`src/rtl/fifo_arb_pkg.sv`:
```
// Shared types and defaults for the fifo write-port arbiter.
// Optional stall statistics are enabled with FIFO_WR_ARB_STATS_EN.
package fifo_arb_pkg;

  typedef enum logic {
    ARB_IDLE,
    ARB_BURST
  } arb_state_t;

  localparam int ARB_NUM_REQ   = 4;
  localparam int ARB_MAX_BURST = 4;
  localparam int STALL_CNT_W   = 16;

endpackage

```
`src/rtl/fifo_rr_pick.sv`:
```
// Combinational round-robin picker: first set req bit at or
// after rr_ptr, wrapping modulo NUM_REQ.
module fifo_rr_pick #(
  parameter int NUM_REQ = 4,
  parameter int IDX_W   = $clog2(NUM_REQ)
) (
  input  logic [NUM_REQ-1:0] req,
  input  logic [IDX_W-1:0]   rr_ptr,
  output logic               found,
  output logic [IDX_W-1:0]   idx
);

  always_comb begin
    found = 1'b0;
    idx   = rr_ptr;
    // Scan from the far end so the closest candidate wins.
    for (int k = NUM_REQ - 1; k >= 0; k--) begin
      int j;
      j = int'(rr_ptr) + k;
      if (j >= NUM_REQ) j = j - NUM_REQ;
      if (req[j]) begin
        found = 1'b1;
        idx   = IDX_W'(j);
      end
    end
  end

endmodule

```
`src/rtl/fifo_wr_arbiter.sv`:
```
// Round-robin burst arbiter for the fifo write port.
// Define FIFO_WR_ARB_STATS_EN to add the stall_cnt output.
module fifo_wr_arbiter
  import fifo_arb_pkg::*;
#(
  parameter int NUM_REQ    = ARB_NUM_REQ,
  parameter int DATA_WIDTH = 8,
  parameter int MAX_BURST  = ARB_MAX_BURST,
  localparam int IDX_W     = $clog2(NUM_REQ)
) (
  input  logic                          clk,
  input  logic                          rst,
  input  logic [NUM_REQ-1:0]            req,
  input  logic [NUM_REQ*DATA_WIDTH-1:0] req_data,
  output logic [NUM_REQ-1:0]            ack,
  input  logic                          full,
  output logic                          wr_en,
  output logic [DATA_WIDTH-1:0]         data_in,
  output logic                          busy,
  output logic [IDX_W-1:0]              owner
`ifdef FIFO_WR_ARB_STATS_EN
  ,
  output logic [STALL_CNT_W-1:0]        stall_cnt
`endif
);

  localparam int BEAT_W = $clog2(MAX_BURST + 1);

  arb_state_t         state, state_n;
  logic [IDX_W-1:0]   rr_ptr, ptr_n;
  logic [IDX_W-1:0]   owner_n;
  logic [BEAT_W-1:0]  beat_cnt, beat_n;
  logic               found;
  logic [IDX_W-1:0]   pick;
  logic               rel;
  logic [IDX_W-1:0]   owner_inc;

  fifo_rr_pick #(
    .NUM_REQ (NUM_REQ),
    .IDX_W   (IDX_W)
  ) u_pick (
    .req    (req),
    .rr_ptr (rr_ptr),
    .found  (found),
    .idx    (pick)
  );

  assign owner_inc = (owner == IDX_W'(NUM_REQ - 1))
                   ? '0 : owner + 1'b1;

  assign busy    = (state == ARB_BURST);
  assign data_in = req_data[owner*DATA_WIDTH +: DATA_WIDTH];

  always_ff @(posedge clk or negedge rst) begin
    if (!rst) begin
      state    <= ARB_IDLE;
      rr_ptr   <= '0;
      owner    <= '0;
      beat_cnt <= '0;
    end else begin
      state    <= state_n;
      rr_ptr   <= ptr_n;
      owner    <= owner_n;
      beat_cnt <= beat_n;
    end
  end

  always_comb begin
    state_n = state;
    ptr_n   = rr_ptr;
    owner_n = owner;
    beat_n  = beat_cnt;
    wr_en   = 1'b0;
    rel     = 1'b0;
    ack     = '0;
    unique case (state)
      ARB_IDLE: begin
        if (found) begin
          owner_n = pick;
          beat_n  = '0;
          state_n = ARB_BURST;
        end
      end
      ARB_BURST: begin
        wr_en = req[owner] & ~full;
        // A dropped request wins over full.
        if (!req[owner]) begin
          rel = 1'b1;
        end else if (wr_en) begin
          beat_n = beat_cnt + 1'b1;
          if (beat_n == BEAT_W'(MAX_BURST)) rel = 1'b1;
        end
        if (rel) begin
          state_n = ARB_IDLE;
          ptr_n   = owner_inc;
        end
      end
      default: ;
    endcase
    ack[owner] = wr_en;
  end

`ifdef FIFO_WR_ARB_STATS_EN
  always_ff @(posedge clk or negedge rst) begin
    if (!rst) begin
      stall_cnt <= '0;
    end else if (busy && req[owner] && full
                 && stall_cnt != '1) begin
      stall_cnt <= stall_cnt + 1'b1;
    end
  end
`endif

endmodule
```
`config.mk`:
```
export PLATFORM = asap7
export DESIGN_NAME = fifo_wr_arbiter
export DESIGN_NICKNAME = d
export VERILOG_FILES = /design/src/rtl/fifo_arb_pkg.sv /design/src/rtl/fifo_rr_pick.sv /design/src/rtl/fifo_wr_arbiter.sv
export SDC_FILE = /design/constraint.sdc
export NUM_CORES = 1
export LEC_CHECK = 0
export BUFFER_PORTS_ARGS = -buffer_cell BUFx2_ASAP7_75t_R
export CORE_AREA = 1 1 6.6 6.8
export CORNER = TC
export DETAILED_ROUTE_END_ITERATION = 16
export DIE_AREA = 0 0 7.6 7.8
export PLACE_DENSITY = 0.84
export SLEW_MARGIN = 20
export SYNTH_ARGS = -nofsm -noshare
export SYNTH_HDL_FRONTEND = slang
export SYNTH_SLANG_ARGS = --single-unit
```
`constraint.sdc`:
```
# times in ps, capacitances in fF
create_clock -name clk -period 370 [get_ports clk]
set_input_delay 74 -clock clk [delete_from_list [all_inputs] [get_ports clk]]
set_output_delay 74 -clock clk [all_outputs]
set_load 5 [all_outputs]
```
== Yosys cells after proc, flatten, opt, wreduce, memory -nomap -nowiden ==
Index checks and enable logic that the tools add are counted.

* Bits in registers: 8
* Input port bits: 39
* Word-level logic and storage cells: 78

* Add/subtract/negate cells: 9
* Order comparisons: 10
* Equal/unequal tests: 5
* Shift operators: 1
* Mux-type cells: 41
* Bitwise operators: 4
* Reduce and logical (&&, ||, !) cells: 4

{| class="wikitable"
|+ Operators by type and width
! kind !! number
|-
| less-than comparator 32 x 4 -> 1 bit, second input constant || 4
|-
| 2-to-1 mux 32 bit || 4
|-
| >= comparator 32 x 4 -> 1 bit, second input constant || 3
|-
| subtractor 32 x 4 -> 32 bit, second input constant || 3
|-
| indexed part select 32 x 6 -> 8 bit || 1
|-
| 2-to-1 mux 1 bit || 21
|-
| binary-select mux 1 bit (select 2 bit) || 5
|-
| 2-to-1 mux 2 bit || 5
|-
| 2-to-1 mux 3 bit || 3
|-
| adder 2 x 2 -> 3 bit, second input constant || 2
|-
| one-hot mux 3 bit (2 select lines) || 1
|-
| bitwise AND 4 bit || 1
|-
| inequality test 2 x 1 -> 1 bit, second input constant || 2
|-
| AND reduction 2 bit || 2
|-
| subtractor 2 x 3 -> 4 bit, second input constant || 1
|-
| adder 2 x 1 -> 3 bit, second input constant || 1
|-
| adder 3 x 1 -> 3 bit, second input constant || 1
|-
| equality test 3 bit, second input constant || 1
|-
| >= comparator 2 x 3 -> 1 bit, second input constant || 1
|-
| less-than comparator 2 x 3 -> 1 bit, second input constant || 1
|-
| AND reduction 3 bit || 1
|-
| adder 2 x 1 -> 2 bit, second input constant || 1
|-
| demux 1 bit (select 2 bit) || 1
|-
| equality test 2 bit, second input constant || 1
|-
| 6 further kinds || 7
|}

== Depth between registers and ports, before layout ==
* Depth in word-level cells: 12
* Gate-level depth with buffers: 6
* Gate-level depth less buffers: 5

== Cells and area by module ==
A second synthesis with hierarchy kept.

* Cells, all modules: 130
* Area total of the unflattened synthesis: 14.026 um^2

{| class="wikitable"
|+ By module, submodules not included
! module !! times used !! cells each !! area each (um^2) !! sequential area each (um^2)
|-
| fifo_wr_arbiter || 1 || 115 || 12.524 || 3.033
|-
| fifo_rr_pick || 1 || 15 || 1.502 || 0.000
|}

== Worst setup path before layout ==
No wires, ideal clock.

* Path kind: reg-to-output
* Start: register owner[0]
* End: output ack[0]
* Data arrival time: 253.2 ps
* Slack: 42.8 ps
* Cell stages (with the launch flop): 5
* Buffers on the path: 0
* Cell sequence: DFFASRHQNx1 -> OA211x2 -> OR4x2 -> INVx3 -> AND3x1

* Cells in the longest elaborated chain, start to end: 5

{| class="wikitable"
|+ Ends and longest elaborated chain
! item !! line !! RTL
|-
| start, declared || fifo_wr_arbiter.sv:20 || <nowiki>output logic [IDX_W-1:0] owner</nowiki>
|-
| start signal, assigned || fifo_wr_arbiter.sv:63 || <nowiki>owner <= owner_n;</nowiki>
|-
| binary-select mux 1 bit (select 2 bit) || fifo_wr_arbiter.sv:85 || <nowiki>wr_en = req[owner] & ~full;</nowiki>
|-
| 2-to-1 mux 1 bit (implied by the code) || fifo_wr_arbiter.sv:85 ||
|-
| bitwise AND 1 bit || fifo_wr_arbiter.sv:85 ||
|-
| 2-to-1 mux 1 bit || fifo_wr_arbiter.sv:76 || <nowiki>unique case (state)</nowiki>
|-
| via wr_en || fifo_wr_arbiter.sv:17 || <nowiki>output logic wr_en,</nowiki>
|-
| bitwise AND 4 bit (no line) || -- ||
|-
| end, declared || fifo_wr_arbiter.sv:15 || <nowiki>output logic [NUM_REQ-1:0] ack,</nowiki>
|}

The timed path passes the listed nets, and every way through them passes these cells. The select of a mux whose other input is x is not followed.

== Worst setup path after layout ==
* Start: register owner[1]
* End: output ack[1]

* Cells in the longest elaborated chain, start to end: 5

{| class="wikitable"
|+ Ends and longest elaborated chain
! item !! line !! RTL
|-
| less-than comparator 2 x 3 -> 1 bit (implied by the code) (tied with other cells) || fifo_wr_arbiter.sv:100 || <nowiki>ack[owner] = wr_en;</nowiki>
|-
| logical AND 1 bit (implied by the code) / 2-to-1 mux 1 bit (equally long branches) || fifo_wr_arbiter.sv:100, fifo_wr_arbiter.sv:85 ||
|-
| 2-to-1 mux 1 bit (implied by the code) / bitwise AND 1 bit (equally long branches) || fifo_wr_arbiter.sv:100, fifo_wr_arbiter.sv:85 ||
|-
| demux 1 bit (select 2 bit) / 2-to-1 mux 1 bit (equally long branches) || fifo_wr_arbiter.sv:100, fifo_wr_arbiter.sv:76 ||
|-
| bitwise AND 4 bit (no line) (*) || -- ||
|}

Every way passes the cells marked *; elsewhere a longest branch is shown, timed or not. The select of a mux whose other input is x is not followed.

==> results.cfg <==
[global_route]
m4_usage_pct = 1.65
grt_max_degree = 19
grtUsagem3_pct = 17.8
overflow = 0
grt_util_all_layers_pct = 7.80
grt_pass1_vias = 1426
grt_pass1_wl_um = 598
grt-busiest-layer = M3
m2_usage_pct = 15.7

[worst_hold_path]
hold_path.class = in -> async

[cts]
clk_path_buf_depth = 2
cts.sinks = 8
path_clk_slew_ps = 17
hold_buffers = 0
htreeDepth = 1
clk_latency_ps = 37
cts_tree = done
cts_root_buf = BUFx2
cts_buffers = 3

[setup_path]
path_buf_inv = 3
criticalPathCategory = reg -> out
cp_common_cell = BUFx3
slowest_delay_ps = 79
arrival_ps = 294
cp_cell_sequence = BUFx3 -> OA211x2 -> OR4x2 -> INVx3 -> AND3x1 -> BUFx3
crit_fanout = 6
cp-start-kind = flop
cp_num_cells = 6
regToRegSetupSlack_ps = 88
r2r-end = beat_cnt[2]$_DFFE_PN0P_
crit_family = flip-flops
endpoint_kind = output pin
r2r_start = owner[1]$_DFFE_PN0P_
critPathRequiredTime_ps = 296
cpMaxStageDelayCell = DFFASRHQNx1
worstRegToRegCells = 7

[sta]
finalSetupViolCount = 0
finalMaxSlewViolations = 0
period_share_pct = 99.5
holdWs_ps = 31.5
rsz0062_at_grt = yes
fmax_mhz = 2720
hold_violations = 0
period_needed_ps = 368
slew_headroom_pct = 74.5
worst_pin_slew_ps = 81.6
finClkSkew_ps = 2.34

[routing]
drt_iter0_markers = 26
drc = 0
wl_per_cell_um = 1.56
antenna_left = 0
drtPass1Iterations = 2
finalWirelength_um = 378
vias = 1458
avgViaCountPerCell = 6.02

[logic_synthesis]
ys_warn_count = 1
netlist_area_um2 = 14.0
synth_top_area_share_pct = 21.7
synth.area.top_cells = DFFASRHQNx1, AO21x1, AND2x2
synthFlopType = DFFASRHQNx1
synth-seq-area-share_pct = 21.7
ys_ff_latch = 8
yosysTopAreaCell = DFFASRHQNx1
synth.avg_cell_area_um2 = 0.107
syn_inst = 131
ys_types = 23
synth-async-reset-ratio_pct = 100

[final_layout]
drive_above_1_share_pct = 57.0
final_area_um2 = 20.4
area_delta_synth_final_pct = 45.8
diodes = 0
final_nets = 241
final_util_pct = 64.7

[power_and_ir_drop]
max-vdd-ir-drop_uv = 9100
clkPwrFrac_pct = 4.6
leakagePower_nw = 16.4
p_sw_share_pct = 47.1
pwr-share-comb_pct = 79.8
total_power_w = 0.000372
power_frac_seq_pct = 15.6
p_int_w = 0.000197
p_per_area_mw_per_mm2 = 18200
p_sw_w = 0.000175

[place]
gp_congestion = 0.509
numPortBuffers = 54
post_dp_cell_area_um2 = 19.4
hpwl_um = 309

[floorplanning]
core_um2 = 31.5
chipHeight_um = 7.80
initial_core_util_pct = 44.4
rows = 21
io_pins = 55
die_x_um = 7.60
dieArea_um2 = 59.3

[run_status]
outcome = completed

[job]
maxCapViolCount = 0
==> state kept, by name, indices dropped and copies added, names as in the netlist <==
name      flops
beat_cnt      3
owner         2
rr_ptr        2
busy          1
==> cells by family after synthesis <==
| kind of cell | after synthesis | share of synthesized area, % |
|---|---|---|
| DFF | 8 | 21.7 |
| and+or+nand+nor | 60 | 38.5 |
| xor gates and xnor gates | 1 | 1.15 |
| other | 1 | 0.313 |
| buffers and inverters | 20 | 8.02 |
| AOI/OAI and AO/OA | 41 | 30.3 |
==> cell usage in the layout, fill, tap and decap left out, types with 2 or more instances in the layout <==
cell / n
AND2x2: 17
OR2x2: 9
TIEHIx1: 8
INVx1: 10
DFFASRHQNx1: 8
BUFx2: 53
OA211x2: 3
AND3x1: 8
INVx2: 2
OAI21x1: 2
NAND2x1: 8
OR3x1: 3
OR4x1: 5
OA21x2: 10
AO21x1: 22
BUFx3: 14
AOI211x1: 2
NOR2x1: 6
BUFx6f: 2
AND4x1: 3
==> how the worst max path moves through the flow <==
stage	slack (ps)	endpoint	startpoint
2_1_floorplan	43	ack[0]	owner[0]$_DFFE_PN0P_
3_3_place_gp	16	ack[1]	req[2]
3_5_place_dp	14	ack[2]	req[1]
4_1_cts	-0.5	ack[2]	owner[1]$_DFFE_PN0P_
5_1_grt	-3	ack[1]	owner[1]$_DFFE_PN0P_
6_report	2	ack[1]	owner[1]$_DFFE_PN0P_
==> cell type report <==
cell class | instances | area [um^2]
Sequential cell | 8 | 3.03
Multi-Input combinational cell | 102 | 9.80
Tie cell | 8 | 0.350
Inverter | 13 | 0.627
Tap cell | 42 | 1.22
Timing Repair Buffer | 66 | 5.16
Clock buffer | 3 | 0.219
Fill cell | 187 | 11.1
==> metrics by stage <==
stage / worst slack, ps / setup TNS [ps] / std cells
after floorplan: 42.8 / 0 / 138
after global placement: 16.4 / 0 / 231
after detailed placement: 13.6 / 0 / 231
after CTS: -0.456 / -0.488 / 238
after global routing: -3.35 / -10.8 / 242
final: 1.71 / 0 / 242
==> repair_timing <==
item / in CTS / in global routing
endpoints found under the setup margin: 4 / 12
gates resized for setup: 4 / 3
setup buffers: 4 / 4
pin swaps: 3 / 1
endpoints found under the hold margin: 0 / 0
==> Yosys cell counts, types with 2 or more instances <==
cell type	n
AND2x2	17
AND3x1	8
AND4x1	3
AO21x1	22
AOI211x1	2
BUFx2	7
DFFASRHQNx1	8
INVx1	11
NAND2x1	8
NOR2x1	6
OA211x2	3
OA21x2	10
OAI21x1	2
OR2x2	9
OR3x1	3
OR4x1	5
==> power by group through the flow <==
stage | clock (W) | combinational [W] | sequential (W)
2_1_floorplan | 0 | 0.000225 | 0.0000538
3_3_place_gp | 0 | 0.000271 | 0.0000588
3_5_place_dp | 0 | 0.000275 | 0.0000593
4_1_cts | 0.0000171 | 0.000286 | 0.0000579
5_1_grt | 0.0000176 | 0.000308 | 0.0000591
6_report | 0.0000171 | 0.000297 | 0.0000580
==> layer usage <==
layer	vias to the layer above	wire length (um)
M1	580	-
M2	739	124
M3	109	196
M4	30	38
M5	0	19
M6	0	0
M7	-	0
Power figures use the tool's default switching activity.
